$ cat config.mk
export PLATFORM = ihp-sg13g2
export DESIGN_NAME = decode_pipe
export DESIGN_NICKNAME = d
export VERILOG_FILES = /design/src/rtl/decode_pipe.sv
export SDC_FILE = /design/constraint.sdc
export NUM_CORES = 1
export LEC_CHECK = 0
export BUFFER_PORTS_ARGS = -buffer_cell sg13g2_buf_2
export CAP_MARGIN = 30
export CORE_AREA = 22 22 98 101
export CTS_CLUSTER_DIAMETER = 30
export DETAILED_ROUTE_END_ITERATION = 8
export DIE_AREA = 0 0 120 123
export PLACE_DENSITY_LB_ADDON = 0.3
export SYNTH_ARGS = -nofsm -noshare
export SYNTH_HDL_FRONTEND = slang
export SYNTH_SLANG_ARGS = --single-unit
$ cat constraint.sdc
create_clock -name clk -period 1 [get_ports clk]
set_input_delay 0.05 -clock clk [delete_from_list [all_inputs] [get_ports clk]]
set_output_delay 0.05 -clock clk [all_outputs]
set_load 0.02 [all_outputs]
$ cat src/rtl/decode_pipe.sv
// ---------------------------------------------------------------------------
// decode_pipe
//   Registered, handshaked instruction-decode stage of the SIMT core. Accepts
//   one instruction per cycle from fetch, decodes it into a control bundle,
//   applies per-lane predication and sequences the SYNC barrier wait and the
//   EXIT halt. Branch resolution lives in execute; this stage only emits
//   class flags.
//
//   Optional build macro: DECODE_PERF_EN adds three saturating 16-bit
//   performance counters (perf_issued, perf_masked, perf_sync_stall).
//
// Ports
//   clk, rst_n                  clock, asynchronous active-low reset
//   in_valid / in_ready         fetch handshake
//   instr                       instruction; op=[31:29], pred=[28], funct4=[13:10]
//   active_mask, pred_mask      live lanes, per-lane predicate register
//   flush                       execute redirect, kills held and incoming instr
//   sync_done                   barrier release pulse
//   out_valid / out_ready       execute handshake
//   alu_ctrl .. illegal         decoded control bundle
//   thread_mask                 lanes that execute this bundle
//   sync_req, halted            barrier arrival / EXIT retired
//
// Encoding
//   op:  000 R-type, 001 I-type, 010 M-type, 011 C-type, others illegal
//   ALU: 0 ADD, 1 SUB, 2 MUL, 3 DIV, 4 SLT, 5 SEQ, 6 MIN, 7 ABS
//        R/I-type funct4 values equal the ALU code they select.
//
// States
//   state        | meaning
//   ST_RUN       | normal issue
//   ST_SYNC_WAIT | SYNC issued, waiting for sync_done; no accepts
//   ST_HALT      | EXIT issued; stays here until reset
// ---------------------------------------------------------------------------
module decode_pipe #(
    parameter int DATA_WIDTH  = 32,
    parameter int NUM_THREADS = 8
) (
    input  logic                   clk,
    input  logic                   rst_n,
    input  logic                   in_valid,
    output logic                   in_ready,
    input  logic [DATA_WIDTH-1:0]  instr,
    input  logic [NUM_THREADS-1:0] active_mask,
    input  logic [NUM_THREADS-1:0] pred_mask,
    input  logic                   flush,
    input  logic                   sync_done,
    output logic                   out_valid,
    input  logic                   out_ready,
    output logic [3:0]             alu_ctrl,
    output logic                   alu_src,
    output logic [2:0]             imm_src,
    output logic                   reg_write,
    output logic                   mem_write,
    output logic                   result_src,
    output logic                   wd3_src,
    output logic                   is_jump,
    output logic                   is_branch,
    output logic                   is_call,
    output logic                   is_ret,
    output logic                   is_exit,
    output logic                   illegal,
    output logic [NUM_THREADS-1:0] thread_mask,
    output logic                   sync_req,
    output logic                   halted
`ifdef DECODE_PERF_EN
    ,
    output logic [15:0]            perf_issued,
    output logic [15:0]            perf_masked,
    output logic [15:0]            perf_sync_stall
`endif
);

    localparam logic [2:0] OP_R = 3'd0;
    localparam logic [2:0] OP_I = 3'd1;
    localparam logic [2:0] OP_M = 3'd2;
    localparam logic [2:0] OP_C = 3'd3;

    localparam logic [3:0] ALU_ADD = 4'd0;
    localparam logic [3:0] ALU_MUL = 4'd2;
    localparam logic [3:0] ALU_DIV = 4'd3;
    localparam logic [3:0] ALU_SEQ = 4'd5;

    typedef enum logic [1:0] {
        ST_RUN       = 2'd0,
        ST_SYNC_WAIT = 2'd1,
        ST_HALT      = 2'd2
    } state_t;

    typedef struct packed {
        logic [3:0]             alu_ctrl;
        logic                   alu_src;
        logic [2:0]             imm_src;
        logic                   reg_write;
        logic                   mem_write;
        logic                   result_src;
        logic                   wd3_src;
        logic                   is_jump;
        logic                   is_branch;
        logic                   is_call;
        logic                   is_ret;
        logic                   is_exit;
        logic                   illegal;
        logic [NUM_THREADS-1:0] thread_mask;
    } bundle_t;

    state_t  state_q, state_d;
    bundle_t bun_q, bun_d;
    logic    out_valid_q, out_valid_d;
    logic    accept;
    logic    sync_op, exit_op;

    logic [31:0] ins;
    logic [2:0]  op;
    logic [3:0]  f4;
    logic [2:0]  f3;
    logic        unused_ins;

    assign ins = instr[31:0];
    assign op  = ins[31:29];
    assign f4  = ins[13:10];
    assign f3  = ins[12:10];
    assign unused_ins = ^{ins[27:14], ins[9:0]};

    generate
        if (DATA_WIDTH > 32) begin : g_wide
            logic unused_hi;
            assign unused_hi = ^instr[DATA_WIDTH-1:32];
        end
    endgenerate

    // Decode
    always_comb begin
        bun_d   = '0;
        sync_op = 1'b0;
        exit_op = 1'b0;
        case (op)
            OP_R: begin
                bun_d.reg_write = 1'b1;
                bun_d.alu_ctrl  = f4[3] ? ALU_ADD : f4;
            end
            OP_I: begin
                bun_d.reg_write = 1'b1;
                bun_d.alu_src   = 1'b1;
                bun_d.alu_ctrl  = (f4 == ALU_MUL || f4 == ALU_DIV) ? f4 : ALU_ADD;
            end
            OP_M: begin
                case (f4)
                    4'd0: begin
                        bun_d.reg_write  = 1'b1;
                        bun_d.alu_src    = 1'b1;
                        bun_d.result_src = 1'b1;
                        bun_d.imm_src    = 3'b001;
                    end
                    4'd1: begin
                        bun_d.mem_write = 1'b1;
                        bun_d.imm_src   = 3'b010;
                    end
                    default: bun_d.illegal = 1'b1;
                endcase
            end
            OP_C: begin
                case (f3)
                    3'd0: begin
                        bun_d.is_jump   = 1'b1;
                        bun_d.reg_write = 1'b1;
                        bun_d.wd3_src   = 1'b1;
                        bun_d.alu_src   = 1'b1;
                        bun_d.imm_src   = 3'b011;
                    end
                    3'd1: begin
                        bun_d.is_branch = 1'b1;
                        bun_d.alu_ctrl  = ALU_SEQ;
                        bun_d.imm_src   = 3'b011;
                    end
                    3'd2: begin
                        bun_d.is_call   = 1'b1;
                        bun_d.reg_write = 1'b1;
                        bun_d.wd3_src   = 1'b1;
                        bun_d.imm_src   = 3'b100;
                    end
                    3'd3: begin
                        bun_d.is_ret  = 1'b1;
                        bun_d.alu_src = 1'b1;
                    end
                    3'd6: sync_op = 1'b1;
                    3'd7: begin
                        exit_op       = 1'b1;
                        bun_d.is_exit = 1'b1;
                    end
                    default: bun_d.illegal = 1'b1;
                endcase
            end
            default: bun_d.illegal = 1'b1;
        endcase

        bun_d.thread_mask = ins[28] ? (active_mask & pred_mask) : active_mask;
        // A bundle with no executing lane must not write anything.
        if (bun_d.thread_mask == '0) begin
            bun_d.reg_write = 1'b0;
            bun_d.mem_write = 1'b0;
        end
    end

    // Handshake
    assign in_ready = (state_q == ST_RUN) & ~flush & (~out_valid_q | out_ready);
    assign accept   = in_valid & in_ready;

    always_comb begin
        out_valid_d = out_valid_q;
        if (flush)
            out_valid_d = 1'b0;
        else if (accept)
            out_valid_d = 1'b1;
        else if (out_ready)
            out_valid_d = 1'b0;
    end

    // FSM next state
    always_comb begin
        state_d = state_q;
        case (state_q)
            ST_RUN: begin
                if (accept && sync_op)
                    state_d = ST_SYNC_WAIT;
                else if (accept && exit_op)
                    state_d = ST_HALT;
            end
            ST_SYNC_WAIT: begin
                if (sync_done || flush)
                    state_d = ST_RUN;
            end
            ST_HALT: state_d = ST_HALT;
            default: state_d = ST_RUN;
        endcase
    end

    always_ff @(posedge clk or negedge rst_n) begin
        if (!rst_n) begin
            state_q     <= ST_RUN;
            out_valid_q <= 1'b0;
            bun_q       <= '0;
        end else begin
            state_q     <= state_d;
            out_valid_q <= out_valid_d;
            if (accept)
                bun_q <= bun_d;
        end
    end

    assign out_valid   = out_valid_q;
    assign alu_ctrl    = bun_q.alu_ctrl;
    assign alu_src     = bun_q.alu_src;
    assign imm_src     = bun_q.imm_src;
    assign reg_write   = bun_q.reg_write;
    assign mem_write   = bun_q.mem_write;
    assign result_src  = bun_q.result_src;
    assign wd3_src     = bun_q.wd3_src;
    assign is_jump     = bun_q.is_jump;
    assign is_branch   = bun_q.is_branch;
    assign is_call     = bun_q.is_call;
    assign is_ret      = bun_q.is_ret;
    assign is_exit     = bun_q.is_exit;
    assign illegal     = bun_q.illegal;
    assign thread_mask = bun_q.thread_mask;
    assign sync_req    = (state_q == ST_SYNC_WAIT);
    assign halted      = (state_q == ST_HALT);

`ifdef DECODE_PERF_EN
    logic [15:0] perf_issued_q, perf_masked_q, perf_sync_stall_q;
    logic        masked_pred;

    assign masked_pred = accept & ins[28] & (bun_d.thread_mask == '0);

    always_ff @(posedge clk or negedge rst_n) begin
        if (!rst_n) begin
            perf_issued_q     <= '0;
            perf_masked_q     <= '0;
            perf_sync_stall_q <= '0;
        end else begin
            if (accept && perf_issued_q != 16'hFFFF)
                perf_issued_q <= perf_issued_q + 16'd1;
            if (masked_pred && perf_masked_q != 16'hFFFF)
                perf_masked_q <= perf_masked_q + 16'd1;
            if (state_q == ST_SYNC_WAIT && perf_sync_stall_q != 16'hFFFF)
                perf_sync_stall_q <= perf_sync_stall_q + 16'd1;
        end
    end

    assign perf_issued     = perf_issued_q;
    assign perf_masked     = perf_masked_q;
    assign perf_sync_stall = perf_sync_stall_q;
`endif

endmodule

$ cat ihp-sg13g2_excerpts/config.mk
# Excerpt of ihp-sg13g2/config.mk
# A value set with ?= is a default, which the design's own settings replace.
export DONT_USE_CELLS += \
sg13g2_lgcp_1 \
sg13g2_sighold \
sg13g2_slgcp_1 \
sg13g2_dfrbp_2
export MIN_ROUTING_LAYER    ?= Metal2
export MAX_ROUTING_LAYER    ?= Metal5
$ cat ihp-sg13g2_excerpts/tech.lef
# Excerpt of ihp-sg13g2/lef/sg13g2_tech.lef
LAYER Metal1
  TYPE ROUTING ;
  DIRECTION HORIZONTAL ;
  PITCH 0.42 ;
  WIDTH 0.16 ;
END Metal1
LAYER Metal2
  TYPE ROUTING ;
  DIRECTION VERTICAL ;
  PITCH 0.48 ;
  WIDTH 0.20 ;
END Metal2
LAYER Metal3
  TYPE ROUTING ;
  DIRECTION HORIZONTAL ;
  PITCH 0.42 ;
  WIDTH 0.20 ;
END Metal3
LAYER Metal4
  TYPE ROUTING ;
  DIRECTION VERTICAL ;
  PITCH 0.48 ;
  WIDTH 0.20 ;
END Metal4
LAYER Metal5
  TYPE ROUTING ;
  DIRECTION HORIZONTAL ;
  PITCH 0.42 ;
  WIDTH 0.20 ;
END Metal5
# Excerpt of ihp-sg13g2/lef/sg13g2_stdcell.lef
SITE CoreSite
  CLASS CORE ;
  SIZE 0.48 BY 3.78 ;
END CoreSite
$ cat ihp-sg13g2_excerpts/setRC.tcl
# Excerpt of ihp-sg13g2/setRC.tcl
# kohm/um and pF/um, for estimates until the routed wires are extracted.
set_layer_rc -layer Metal2 -resistance 2.53519E-03 -capacitance 1.69121E-04
set_layer_rc -layer Metal3 -resistance 1.54329E-03 -capacitance 1.82832E-04
set_layer_rc -layer Metal4 -resistance 6.31424E-04 -capacitance 1.66454E-04
set_layer_rc -layer Metal5 -resistance 6.84051E-04 -capacitance 8.57431E-05
set_wire_rc -signal -resistance 2.07259E-03 -capacitance 1.73072E-04
set_wire_rc -clock -resistance 2.48603E-03 -capacitance 1.44812E-04
$ cat ihp-sg13g2_excerpts/cells.lib
/* An excerpt, not the whole library; the values are those that the flow read. Cells: for some kinds
   of gate, the type with the most total area after synthesis (run 1). Some cells of the worst setup
   path after layout (run 1) are included. Delay tables are given for some arcs of that path, cut to
   the rows and columns near its slews and loads. The other tables are samples, cut to their first
   index points. Other cells, attributes and tables are omitted. */
/* ihp-sg13g2/lib/sg13g2_stdcell_typ_1p20V_25C.lib */
library (sg13g2_stdcell_typ_1p20V_25C) {
  delay_model : table_lookup;
  capacitive_load_unit (1,pf);
  leakage_power_unit : "1pW";
  time_unit : "1ns";
  voltage_unit : "1V";
  nom_temperature : 25;
  nom_voltage : 1.2;
  operating_conditions (sg13g2_stdcell_typ_1p20V_25C) {
    process : 1;
    temperature : 25;
    voltage : 1.2;
  }
  lu_table_template (TIMING_DELAY_7x7ds1) {
    variable_1 : input_net_transition;
    variable_2 : total_output_net_capacitance;
  }
  power_lut_template (passive_POWER_7x1ds1) {
    variable_1 : input_transition_time;
  }
  cell (sg13g2_a21o_1) {
    area : 12.7008;
    cell_leakage_power : 158.296;
    pin (X) {
      direction : "output";
      function : "((A1*A2)+B1)";
      max_capacitance : 0.3;
    }
    pin (A1) {
      direction : "input";
      capacitance : 0.00271758;
    }
    pin (A2) {
      direction : "input";
      capacitance : 0.00280734;
    }
    pin (B1) {
      direction : "input";
      capacitance : 0.00263163;
    }
  }
  cell (sg13g2_a21oi_1) {
    area : 9.072;
    pin (Y) {
      direction : "output";
      function : "!((A1*A2)+B1)";
      max_capacitance : 0.3;
      timing () {
        related_pin : "A2";
        timing_sense : negative_unate;
        timing_type : combinational;
        cell_rise (TIMING_DELAY_7x7ds1) {
          index_1 ("0.0186, 0.0966");
          index_2 ("0.001, 0.0234");
          values ( \
            "0.0549455, 0.186451", \
            "0.0831245, 0.219637" \
          );
        }
      }
    }
    pin (A1) {
      direction : "input";
      capacitance : 0.00301392;
    }
    pin (A2) {
      direction : "input";
      capacitance : 0.00304949;
    }
    pin (B1) {
      direction : "input";
      capacitance : 0.00287829;
    }
  }
  cell (sg13g2_buf_1) {
    area : 7.2576;
    pin (X) {
      direction : "output";
      function : "A";
      max_capacitance : 0.3;
      timing () {
        related_pin : "A";
        timing_sense : positive_unate;
        timing_type : combinational;
        cell_fall (TIMING_DELAY_7x7ds1) {
          index_1 ("0.0186, 0.0966, 0.174");
          index_2 ("0.001, 0.0234, 0.039");
          values ( \
            "0.0526983, 0.107891, 0.142774", \
            "0.0854813, 0.142136, 0.177085", \
            "0.105421, 0.163464, 0.198522" \
          );
        }
      }
    }
    pin (A) {
      direction : "input";
      capacitance : 0.00226339;
    }
  }
  cell (sg13g2_buf_4) {
    area : 14.5152;
    pin (X) {
      direction : "output";
      function : "A";
      max_capacitance : 1.2;
      timing () {
        related_pin : "A";
        timing_sense : positive_unate;
        timing_type : combinational;
        cell_fall (TIMING_DELAY_7x7ds1) {
          index_1 ("0.0186, 0.0966");
          index_2 ("0.001, 0.0936");
          values ( \
            "0.0624446, 0.126646", \
            "0.0998451, 0.165055" \
          );
        }
      }
    }
    pin (A) {
      direction : "input";
      capacitance : 0.00370215;
    }
  }
  cell (sg13g2_dfrbpq_1) {
    area : 48.9888;
    cell_leakage_power : 510.516;
    pin (Q) {
      direction : "output";
      function : "IQ";
      max_capacitance : 0.3;
      timing () {
        related_pin : "CLK";
        timing_sense : non_unate;
        timing_type : rising_edge;
        cell_fall (TIMING_DELAY_7x7ds1) {
          index_1 ("0.0186, 0.0966");
          index_2 ("0.001, 0.0234, 0.039");
          values ( \
            "0.154285, 0.209118, 0.243731", \
            "0.191894, 0.246853, 0.281603" \
          );
        }
      }
    }
    pin (CLK) {
      direction : "input";
      capacitance : 0.00276968;
      internal_power () {
        rise_power (passive_POWER_7x1ds1) {
          index_1 ("0.0186, 0.0966, 0.174");
          values ( \
            "0.0110468, 0.0106605, 0.0106869" \
          );
        }
      }
    }
    pin (D) {
      direction : "input";
      capacitance : 0.00141962;
    }
    pin (RESET_B) {
      direction : "input";
      capacitance : 0.00508666;
    }
    ff (IQ,IQN) {
      clear : "RESET_B'";
      clocked_on : "CLK";
      next_state : "D";
    }
  }
  cell (sg13g2_nand2_1) {
    area : 7.2576;
    cell_leakage_power : 81.2456;
    pin (Y) {
      direction : "output";
      function : "!(A*B)";
      max_capacitance : 0.3;
    }
    pin (A) {
      direction : "input";
      capacitance : 0.00288593;
    }
    pin (B) {
      direction : "input";
      capacitance : 0.00297812;
    }
  }
  cell (sg13g2_nand3_1) {
    area : 9.072;
    pin (Y) {
      direction : "output";
      function : "!(A*B*C)";
      max_capacitance : 0.3;
      timing () {
        related_pin : "A";
        timing_sense : negative_unate;
        timing_type : combinational;
        cell_fall (TIMING_DELAY_7x7ds1) {
          index_1 ("0.0186, 0.0966");
          index_2 ("0.001, 0.0234");
          values ( \
            "0.0439296, 0.180243", \
            "0.0694206, 0.217081" \
          );
        }
      }
    }
    pin (A) {
      direction : "input";
      capacitance : 0.00287977;
    }
    pin (B) {
      direction : "input";
      capacitance : 0.00300949;
    }
    pin (C) {
      direction : "input";
      capacitance : 0.00297917;
    }
  }
  cell (sg13g2_nor3_2) {
    area : 16.3296;
    pin (Y) {
      direction : "output";
      function : "!(A+B+C)";
      max_capacitance : 0.6;
      timing () {
        related_pin : "A";
        timing_sense : negative_unate;
        timing_type : combinational;
        cell_rise (TIMING_DELAY_7x7ds1) {
          index_1 ("0.0186, 0.0966");
          index_2 ("0.001, 0.0468");
          values ( \
            "0.0698204, 0.274513", \
            "0.0948904, 0.301871" \
          );
        }
      }
    }
    pin (A) {
      direction : "input";
      capacitance : 0.00575969;
    }
    pin (B) {
      direction : "input";
      capacitance : 0.0057518;
    }
    pin (C) {
      direction : "input";
      capacitance : 0.00557185;
    }
  }
  cell (sg13g2_o21ai_1) {
    area : 9.072;
    cell_leakage_power : 126.64;
    pin (Y) {
      direction : "output";
      function : "!((A1+A2)*B1)";
      max_capacitance : 0.3;
    }
    pin (A1) {
      direction : "input";
      capacitance : 0.00337155;
    }
    pin (A2) {
      direction : "input";
      capacitance : 0.0033406;
    }
    pin (B1) {
      direction : "input";
      capacitance : 0.00320963;
    }
  }
  cell (sg13g2_or2_1) {
    area : 9.072;
    pin (X) {
      direction : "output";
      function : "(A+B)";
      max_capacitance : 0.3;
      timing () {
        related_pin : "A";
        timing_sense : positive_unate;
        timing_type : combinational;
        cell_fall (TIMING_DELAY_7x7ds1) {
          index_1 ("0.0186, 0.0966");
          index_2 ("0.001, 0.0234, 0.039");
          values ( \
            "0.0927283, 0.157376, 0.193404", \
            "0.122088, 0.187558, 0.223618" \
          );
        }
      }
    }
    pin (A) {
      direction : "input";
      capacitance : 0.00246875;
    }
    pin (B) {
      direction : "input";
      capacitance : 0.00229712;
    }
  }
}
# The excerpt's cells in the synthesized netlist (run 1)
# synth_cell_usage
cell_type	count	area_um2
dfrbpq_1	27	1322.7
o21ai_1	31	281.2
nand2_1	23	166.9
a21o_1	5	63.5
a21oi_1	7	63.5
buf_4	3	43.5
or2_1	4	36.3
nor3_2	2	32.7
buf_1	4	29.0
nand3_1	1	9.1
types not in the excerpt (18)	51	535.1
total	158	2583.5

# Worst setup path after layout (run 1), arc by arc
# With extracted wires. A load is pins plus wire; the timer also models wire resistance, so a delay can differ from the table's value at that load.
# layout_path_start
kind	register -> register
launch_clk_at_ns	0.1873
# layout_arcs
cell_type	pins	edges	input_wire_delay_ns	input_transition_ns	load_cap_pF	arc_delay_ns	t_out_ns
dfrbpq_1	CLK to Q	rise to fall	0.0000	0.0431	0.0144	0.1988	0.3860
nor3_2	A to Y	fall to rise	0.0002	0.0522	0.0074	0.1094	0.4956
nand3_1	A to Y	rise to fall	0.0001	0.0822	0.0044	0.0865	0.5822
buf_4	A to X	fall to fall	0.0000	0.0688	0.0258	0.1038	0.6860
buf_1	A to X	fall to fall	0.0004	0.0347	0.0128	0.0886	0.7750
or2_1	A to X	fall to fall	0.0000	0.0482	0.0120	0.1358	0.9108
a21oi_1	A2 to Y	fall to rise	0.0002	0.0542	0.0023	0.0754	0.9864
# layout_capture
arrival_ns	0.9864
t_required_ns	1.0685
setup_slack_ns	0.0820

==> results.txt, run 1 <==
The net count of the mapped netlist came out at between 200 and 250. The HPWL after detailed placement is just over 5000 µm. For this run, the number of Yosys warnings is 1. The number of gates resized after CTS was 0. The top-level port count is 84. The initialized floorplan defines 20 standard-cell rows. The largest net degree at the start of global routing came out at 9.

The total of hold buffers inserted after clock tree synthesis came out at 0. In this run the static leakage power is between 150 and 200 nW. The total inserted antenna cells is 0.

The tree is rooted in a buf_4. The number of global-route vias before repair is 1389. The growth of design area from synthesis to finish is 24.9%. The layout net count came out at between 200 and 300. The global placement routability congestion is 0.557. The final critical path takes up around nine tenths of the cycle. The top-area cell type share of the netlist area is between 50% and 60%.

At the worst endpoint, the required time is ~1100 ps. The via count of the routed design came out at 1341. The largest voltage drop on the vdd net came out at between 2 and 2.5 mV.

TritonCTS created 5 clock buffers. At the pin with the least slew margin, the transition time is 215 ps. The DRC violation count after routing is 0. The number of clock sinks is 27. The average vias per placed instance came out at just under 6. The deepest level of the CTS H-tree is 2.

The clock passes through at most 2 buffers. The largest fanout on the critical path came out at 5. In this run the standard cell core region covers approximately 0.0057 mm². The worst setup path is of the reg2reg kind. In the global route stage, overall resource usage came out at around 5.4%. The routed design has just under 6000 µm of wire. The number of unique standard cell types used by synthesis came out at 28. The timing-limited maximum frequency is roughly 1100 MHz. The sequential area share after synthesis is 51.2%.

The headroom to the max-slew limit came out at around nine tenths. The post-synthesis cell area came out at 0.00258 mm². The routed length per placed instance came out at approximately 26 µm. The final number of setup-violating endpoints is 0. Setup repair after global routing left no endpoint under its margin. The total power divided by cell area is between 600 and 700 mW/mm². The data arrival time of the critical path came out at between 900 and 1000 ps. The time the final worst path needs with I/O delays and setup came out at 918 ps. The final-layout setup total negative slack is 0 ps. The overall die height is between 100 and 150 µm. The number of max-fanout violations in the final report came out at 0.

The setup fix buffers added after clock tree synthesis is 0. The initial utilization of the core area, before any placement, comes to between 40% and 50%. Tap insertion was completed with 0 tapcells.

In the final layout, the share of cells above drive strength 1 is 33.2%. The initial antenna violation count was 0. The worst setup path is launched from a flop. The number of port buffers came out at 58.

The flip-flop and latch count after synthesis came out at 27. Global routing finished with a remaining overflow of 0. The total count of max-transition violations in the final report is 0. The count of nets left with antenna violations once routing finished came out at 0. The final hold violation count is 0. Counting every instance in the synthesized netlist gives around 160. Measured along the x axis, the die boundary spans ~120 µm. The die outline area came out at between 0.01 and 0.015 mm². The first global-routing pass estimated 8850 µm of wire. The mean cell area of the mapped netlist is 16.4 µm². The count of non-filler cells in the finished layout came out at 229. dfrbpq_1 takes more of the synthesized area than any other cell.

The path class of the tightest hold or removal check is in2reg. TritonCTS built the clock tree. The clock slew seen by the registers of the worst setup and hold paths came out at 40 ps. The cell count after placement came out at around 220. The detailed-router iteration count before antenna repair is 4. Measured in cells, the most critical reg-to-reg path has a length of 6. For this block, the initial DRC count from the detailed router was 102. The number of max-capacitance violations reported is 0. The worst clock skew came out at 3.53 ps.

The source-to-sink clock delay at the later pin of the worst-skew pair is roughly 190 ps. The worst hold path depth is 2. STA classifies the critical path endpoint as a flop. The run finished with clean final reports. By area the synthesized netlist is led by dfrbpq_1, o21ai_1, nand2_1, a21o_1, a21oi_1.
[sequential cells by signal, summed over array words and instances (netlist names), 2 cells and up]
| signal | flops |
|---|---|
| imm_src | 3 |
| thread_mask | 8 |
| alu_ctrl | 3 |
| state_q | 2 |
[cell usage after synthesis, drive strengths merged]
cell type,n
or3,1
xor2,1
and4,1
a21oi,7
nor2b,5
nand2,23
nand3b,2
nand4,3
a22oi,5
dfrbpq,27
nor3,7
nor2,6
and2,3
inv,5
o21ai,31
or2,4
nor4,4
mux2,1
a21o,5
nand3,1
nand2b,3
tielo,1
buf,12
[through the flow]
| step | util (%) | power, W | hold slack [ps] | setup WS, ps | area [µm²] |
|---|---|---|---|---|---|
| after floorplan | - | 0.00159 | 132 | 135 | 2580 |
| after global placement | 54.7 | 0.00168 | 215 | 79.7 | 3130 |
| after detailed placement | 54.7 | 0.00168 | 223 | 59.3 | 3130 |
| after CTS | 56.0 | 0.00208 | 18.1 | 47.1 | 3210 |
| after global routing | 56.3 | 0.00214 | 14.4 | 0.264 | 3230 |
| final | 56.3 | 0.00206 | 23.4 | 82.1 | 3230 |
[cell usage in the layout (no fill, tap or decap)]
cell and instances:
a21o_1 5, a21oi_1 7, a22oi_1 5, and2_1 3
and4_1 1, buf_1 12, buf_2 60, buf_4 10
dfrbpq_1 26, dfrbpq_2 1, inv_1 6, mux2_1 1
nand2_1 23, nand2b_1 3, nand3_1 1, nand3b_1 2
nand4_1 3, nor2_1 6, nor2b_1 5, nor3_1 4
nor3_2 3, nor4_1 2, nor4_2 2, o21ai_1 31
or2_1 4, or3_1 1, tielo 1, xor2_1 1
[cell type report]
class,count,area (µm²)
Timing Repair Buffer,77,704
Multi-Input combinational cell,113,1090
Clock inverter,1,5.44
Fill cell,332,2510
Clock buffer,5,72.6
Sequential cell,27,1320
Inverter,5,27.2
Tie cell,1,7.26
[path summary, 6_finish.rpt]
kind / to / from / slack (ps)
setup / recovery: state_q[1] / state_q[1] / 80
hold / removal: out_valid / flush / 20
setup reg to reg: state_q[1] / state_q[1] / 80
hold reg to reg: state_q[1] / state_q[0] / 270
max in group asynchronous: thread_mask[7] / rst_n / 670
min in group asynchronous: alu_ctrl[2] / rst_n / 70
[layer usage]
layer	vias up	wire (µm)	GRT usage, %
Metal1	713	-	-
Metal2	602	3310	14.4
Metal3	26	2490	8.08
Metal4	0	113	0
Metal5	-	0	0
[worst max-delay path, stage by stage (launching register included)]
cell and delay [ps]:
dfrbpq_1 200, nor3_2 110, nand3_1 90, buf_4 100, buf_1 90, or2_1 140
a21oi_1 80
[where the power goes]
part / internal (W) / switching, W
clock: 0.000188 / 0.000208
sequential: 0.00148 / 0.00000751
combinational: 0.0000742 / 0.000109
total: 0.00174 / 0.000325
[cell families after synthesis]
logic type	after synthesis	synth area share (%)
xor gates and xnor gates	1	0.562
buffers and inverters	17	6.74
other	1	0.281
muxes	1	0.702
DFF	27	51.2
and+or+nand+nor	63	22.6
AOI/OAI and AO/OA	48	17.9
Note: power is estimated with default switching activity, not from simulation.
==> run 2: changes to the inputs <==
--- a/config.mk
+++ b/config.mk
@@ -7,10 +7,10 @@
 export LEC_CHECK = 0
 export BUFFER_PORTS_ARGS = -buffer_cell sg13g2_buf_2
 export CAP_MARGIN = 30
-export CORE_AREA = 22 22 98 101
+export CORE_AREA = 22 22 102 105
 export CTS_CLUSTER_DIAMETER = 30
 export DETAILED_ROUTE_END_ITERATION = 8
-export DIE_AREA = 0 0 120 123
+export DIE_AREA = 0 0 124 127
 export PLACE_DENSITY_LB_ADDON = 0.3
 export SYNTH_ARGS = -nofsm -noshare
 export SYNTH_HDL_FRONTEND = slang
==> constraint.sdc (replaced) <==
create_clock -name clk -period 0.8 [get_ports clk]
set_input_delay 0.04 -clock clk [delete_from_list [all_inputs] [get_ports clk]]
set_output_delay 0.04 -clock clk [all_outputs]
set_load 0.02 [all_outputs]
==> run 2 against run 1 <==
Effect of this change: the run now ends with setup timing unresolved; sequential share of layout area shrank 2.0 points; combinational power rose by 25%; power increased by 26%; setup slack worse by 170 ps; register-to-register slack got worse by 170 ps; largest cell class unchanged.
==> results.txt, run 2 (synthesis results as in run 1) <==
The share of post-route cells with drive strength above 1 came out at 37.8% (+4.6 points). The run finished, with violations left. The leakage component of the power is 202 nW (+17%). The overflow left after global routing came to 0 (unchanged). The total count of max-transition violations in the final report is 0 (unchanged).

The growth of design area from synthesis to finish is 31.5%. The share of power burned in combinational logic is 8.9% (about the same). The critical path required time is 880 ps (-190 ps). The largest fanout on the critical path came out at 8 (+3).

The number of max-capacitance violations reported came out at 0 (unchanged). The post-DP HPWL is 4700 µm (-7.2%). The internal power contribution was 0.00218 W (+25%). The Metal4 layer wire length in the routed design was 7 µm (-94%).

The average vias per placed instance is 5.53 (-5.6%). The source-to-sink clock delay at the later pin of the worst-skew pair is 190 ps (about the same). The total wire length is 5590 µm (-5.7%). The slew at the pin closest to its max-slew limit is 164 ps (-50.3 ps). The library cell used most frequently in the layout, excluding fill and tap cells, is buf_2. The area of placed instances came out at 0.00320 mm² (+2.0%). The top-level port count came to 84 (unchanged). The total net switching power is 0.000417 W (+28%).

The tree is rooted in a buf_4. TritonCTS built the clock tree. The final cycle utilization of the critical path is 111% (+19 points). The DRC marker count from the first detailed-route iteration is 33 (-68%). The tap cell count is 0 (unchanged).

The sequential power share is 71.4% (-0.5 points). The count of non-filler cells in the finished layout is 238 (+3.9%). The largest net degree at the start of global routing came out at 9 (unchanged). The detailed-routing wirelength on Metal2 is 2890 µm (-13%). The routed length per placed instance is 23.5 µm (-9.2%). The delay of the slowest cell on the worst path is 190 ps (about the same).

The net switching fraction of the power was 16.1% (+0.30 points). In the layout the commonest cells are buf_2, o21ai_1, dfrbpq_1. The worst setup timing slack at the placement stage came to -122 ps (-181 ps). The die outline area is 0.0157 mm² (+6.7%). STA classifies the critical path startpoint as a flop. The number of clock sinks is 27 (unchanged). The global-route usage over all layers is 4.85% (-0.59 points).

The starting utilization of the core area is 40.8% (-4.2 points). The final number of setup-violating endpoints is 26 (+26). The detailed-router iteration count before antenna repair is 4 (unchanged). The layout net count is 293 (+3.2%). Traced cell by cell, the critical path runs through nor3_2 -> nand3_1 -> buf_4 -> buf_8 -> nor4_2 -> a21o_1.

The DRC violation count after routing came out at 0 (unchanged). The largest buffer count on any clock path came out at 2 (unchanged). The deepest level of the CTS H-tree is 2 (unchanged). The number of global-route vias before repair is 1368 (-1.5%). The checks that failed: setup timing. The type of element capturing the critical path is a flop. The total power divided by cell area came to 764 mW/mm² (+20%). The via count of the routed design is 1315 (-1.9%). The post-route cell area came to 0.00340 mm² (+5.2%). The initial antenna violation count came out at 0 (unchanged). The row count is 21 (+5.0%). Setup repair after global routing could not meet its margin everywhere. The headroom to the max-slew limit is 93.4% (+2.0 points). The total of hold buffers inserted after clock tree synthesis was 0 (unchanged). The post-route worst setup slack came out at -86.6 ps (-169 ps).

The worst hold margin is 39.8 ps (+16.4 ps). The global placement routability congestion was 0.600 (+7.6%). The Metal3 wire length came out at 2690 µm (+7.7%). The clock slew seen by the registers of the worst setup and hold paths is 50 ps (about the same). The total inserted antenna cells is 0 (unchanged).

The final-layout setup total negative slack is -1460 ps (-1460 ps). The global-route wire length before repair is 8390 µm (-5.2%). The number of nets with antenna violations after routing was 0 (unchanged). The final hold violation count is 0 (unchanged). The core outline area is 0.00633 mm² (+10%). The largest voltage drop on the vdd net is 4.27 mV (+93%).

The time the final worst path needs with I/O delays and setup came out at 887 ps (-31.4 ps). The critical path in this run is classified as reg2reg. The timing-limited maximum frequency is 1130 MHz (+3.5%). The die width is 124 µm (+3.3%). The worst hold path class is in2reg. The number of CTS-inserted buffers was 5 (unchanged). The number of flip-flops in the largest register came out at 8 (unchanged). The worst clock skew was 1.71 ps (-1.83 ps). The cell count after placement is 230 (+3.1%).

The number of max-fanout violations in the final report came to 0 (unchanged). The slowest stage of the critical path belongs to the cell dfrbpq_2. The number of port buffers came out at 58 (unchanged). The overall die height came out at 127 µm (+3.3%). The clock network fraction of total power came out at 19.7% (+0.5 points). The data arrival time of the critical path is 970 ps (-20 ps).
run 2: changes by cell type in the layout (fill, tap and decap cells not counted), sizes merged:
cell | previous run | this run
buf | 82 | 91
run 2: power by group through the flow:
stage	sequential, W	combinational (W)	clock, W
5_1_grt	0.00185	0.000252	0.000586
3_5_place_dp	0.00188	0.000228	0
6_report	0.00185	0.000230	0.000511
4_1_cts	0.00185	0.000230	0.000527
2_1_floorplan	0.00190	0.0000880	0
3_3_place_gp	0.00188	0.000228	0
run 2: layout make-up:
class	count	area [µm²]
repair buffers	86	847
tie cells	1	7.26
clock inverters	1	5.44
fillers	373	2930
flip-flops and latches	27	1330
clock buffers	5	72.6
inverters	5	27.2
multi-input cells	113	1110
run 2: repair_timing:
item / in CTS / in global routing
pin swaps: 2 / 12
endpoints found under the setup margin: 27 / 29
resized for setup: 7 / 9
setup buffers: 1 / 1
run 2: through the flow:
stage | power [W] | utilization [%]
after CTS | 0.00261 | 52.7
after floorplan | 0.00198 | -
final | 0.00259 | 53.7
after detailed placement | 0.00211 | 50.5
after global routing | 0.00269 | 53.7
after global placement | 0.00211 | 50.5
run 2: worst paths after layout:
kind / start / end / slack [ps] / cells past startpoint
max: state_q[1] / state_q[0] / -90 / 6
min: active_mask[2] / thread_mask[2] / 40 / 3
max reg2reg: state_q[1] / state_q[0] / -90 / 6
min reg2reg: illegal / illegal / 280 / 2
max in group asynchronous: rst_n / thread_mask[6] / 550 / 2
min in group asynchronous: rst_n / is_exit / 50 / 1
run 2: metal layers:
layer   global-route usage (%)  up-vias  part of all wire (%)
Metal5                       0        -                     0
Metal4                       0        0                  0.13
Metal3                    8.44        4                    48
Metal2                    11.3      581                    52
Metal1                       -      730                     -
run 2: critical path: cells and delay by family, from the launching register on:
family / cells / cell delay (ps)
compound gates: 1 / 100
buf+inv: 2 / 190
flops: 1 / 190
simple gates: 3 / 300
==> run 3: changes to the inputs <==
--- a/config.mk
+++ b/config.mk
@@ -12,6 +12,7 @@
 export DETAILED_ROUTE_END_ITERATION = 8
 export DIE_AREA = 0 0 124 127
 export PLACE_DENSITY_LB_ADDON = 0.3
+export REMOVE_ABC_BUFFERS = 1
 export SYNTH_ARGS = -nofsm -noshare
 export SYNTH_HDL_FRONTEND = slang
 export SYNTH_SLANG_ARGS = --single-unit
==> run 3 against run 2 <==
Effect of this change: the run still ends with setup timing unresolved; critical path depth is the same; first-iteration DRC count increased by 24%; combinational power is essentially flat; critical path type unchanged; largest cell class unchanged; highest routed layer unchanged.
==> results.txt, run 3 (synthesis results as in run 1) <==
The run finished, with violations left. The checks that failed: setup timing. The type of element capturing the critical path is a flop. The largest buffer count on any clock path came to 2 (unchanged).

The DRC violation count after routing is 0 (unchanged). The largest net degree at the start of global routing came out at 9 (unchanged). The post-route worst setup slack is -103 ps (-16.7 ps). The via count of the routed design is 1387 (+5.5%).

TritonCTS built the clock tree. The overflow left after global routing is 0 (unchanged). Leaving out fill and tap cells, the most frequent cell in the layout is buf_2.

The total power divided by cell area came out at 724 mW/mm² (-5.2%). The die outline area is 0.0157 mm² (unchanged). The global placement routability congestion came to 0.591 (-1.5%). The number of clock sinks came out at 27 (unchanged). The delay of the slowest cell on the worst path came out at 190 ps (about the same). The timing-limited maximum frequency came out at 1110 MHz (-1.8%). The number of nets with antenna violations after routing came out at 0 (unchanged). The routed length per placed instance came out at 23.2 µm (-1.3%).

The number of CTS-inserted buffers came out at 5 (unchanged). The layout net count came to 304 (+3.8%). The number of flip-flops in the largest register was 8 (unchanged).

The clock tree root driver cell is buf_4. The critical path required time is 870 ps (about the same). Walking the worst path, the cells encountered are nor3_2 -> nand3_1 -> buf_4 -> buf_8 -> or2_1 -> o21ai_1.

The fraction of the core area covered by cells at the end of the flow is 56.5% (+2.8 points). The die width came out at 124 µm (unchanged). The number of global-route vias before repair came out at 1417 (+3.6%). The row count is 21 (unchanged). The post-route cell area came out at 0.00357 mm² (+5.1%).

The final number of setup-violating endpoints came out at 27 (+3.8%). The overall die height came out at 127 µm (unchanged). The final-layout setup total negative slack came out at -1800 ps (-342 ps). The final cycle utilization of the critical path is 113% (+2.1 points). The worst clock skew came out at 1.76 ps (+0.0544 ps). Setup repair after global routing could not meet its margin everywhere. The number of port buffers is 58 (unchanged). The time the final worst path needs with I/O delays and setup came to 903 ps (+16.7 ps). The slew at the pin closest to its max-slew limit is 204 ps (+39.7 ps). The global-route usage over all layers is 5.13% (+0.28 points). The global-route wire length before repair is 8980 µm (+7.0%).

The deepest level of the CTS H-tree is 2 (unchanged). The largest voltage drop on the vdd net is 5.28 mV (+24%). The starting utilization of the core area came out at 40.8% (unchanged). The average vias per placed instance is 5.57 (+0.82%).

The core outline area is 0.00633 mm² (unchanged). The leakage component of the power came to 191 nW (-5.2%). The total wire length came to 5770 µm (+3.2%). The overall power consumption came to 0.00259 W (-0.33%). The post-DP HPWL is 4850 µm (+3.2%). The count of non-filler cells in the finished layout was 249 (+4.6%). In the layout the commonest cells are buf_2, o21ai_1, dfrbpq_1. The number of max-fanout violations in the final report came out at 0 (unchanged). The area of placed instances is 0.00330 mm² (+3.2%).

The share of post-route cells with drive strength above 1 is 36.1% (-1.7 points). The cell count after placement came to 237 (+3.0%). The final hold violation count came to 0 (unchanged). The total of hold buffers inserted after clock tree synthesis came out at 0 (unchanged).

The largest fanout on the critical path came out at 6 (-2). The largest individual stage delay along the critical path comes from the cell dfrbpq_1. The data arrival time of the critical path came out at 970 ps (about the same).

The DRC marker count from the first detailed-route iteration came out at 41 (+24%). The number of max-capacitance violations reported is 0 (unchanged). The source-to-sink clock delay at the later pin of the worst-skew pair came out at 190 ps (about the same). The tap cell count came out at 0 (unchanged). The clock slew seen by the registers of the worst setup and hold paths came out at 50 ps (about the same). The critical path is of the reg2reg type. The total inserted antenna cells is 0 (unchanged). STA classifies the critical path startpoint as a flop. The total count of max-transition violations in the final report is 0 (unchanged). The initial antenna violation count came out at 0 (unchanged). From synthesis to final layout, the design area changed by 38.2%. The detailed-router iteration count before antenna repair came out at 4 (unchanged). The total of fill cells in the finished design is 375 (+0.54%). The headroom to the max-slew limit is 91.9% (-1.6 points). The worst hold path class is in2reg.

The top-level port count was 84 (unchanged).
-- run 3: routing by layer --
| metal | wire, µm | global-route usage [%] |
|---|---|---|
| Metal5 | 0 | 0 |
| Metal4 | 83 | 0 |
| Metal3 | 2720 | 8.62 |
| Metal2 | 2960 | 12.4 |
-- run 3: where the power goes --
| part | total [W] | switching [W] | internal [W] |
|---|---|---|---|
| logic | 0.000233 | 0.000133 | 0.0000997 |
| clock network | 0.000499 | 0.000264 | 0.000235 |
| registers | 0.00185 | 0.00000954 | 0.00184 |
| total | 0.00259 | 0.000407 | 0.00218 |
-- run 3: stage by stage --
step	hold WS [ps]	worst slack (ps)
floorplan	122	-969
global placement	237	-89.6
detailed placement	243	-135
CTS	33.1	-105
global route	43.1	-186
finish	40.9	-103
-- run 3: repair_timing --
action | in CTS | in global routing
gates resized for setup | 16 | 3
setup endpoints to repair | 26 | 29
pin swaps | 19 | 3
setup buffers | 6 | 0
hold endpoints to repair | 0 | 0
-- run 3: path summary, 6_finish.rpt --
kind / from / endpoint / slack (ps) / depth (start not counted)
max: state_q[0] / mem_write / -100 / 6
min: active_mask[5] / thread_mask[5] / 40 / 3
max reg2reg: state_q[0] / mem_write / -100 / 6
min reg2reg: thread_mask[6] / thread_mask[6] / 280 / 2
max in group asynchronous: rst_n / state_q[1] / 450 / 2
min in group asynchronous: rst_n / alu_ctrl[1] / 70 / 1
-- run 3: worst max-delay path: cells and delay by family, from the launching register on --
family	cells	cell delay, ps
AO/OA/AOI/OAI	1	80
buffers and inverters	2	210
flip-flops	1	190
AND/OR/NAND/NOR	3	300
-- run 3: area by class of cell --
| class | count | area (µm²) | share of cell area, % |
|---|---|---|---|
| inverters | 5 | 27.2 | 0.762 |
| clock inverters | 1 | 5.44 | 0.152 |
| repair buffers | 97 | 1030 | 28.8 |
| tie cells | 1 | 7.26 | 0.203 |
| multi-input cells | 113 | 1110 | 31.0 |
| flip-flops and latches | 27 | 1320 | 37.0 |
| clock buffers | 5 | 72.6 | 2.03 |
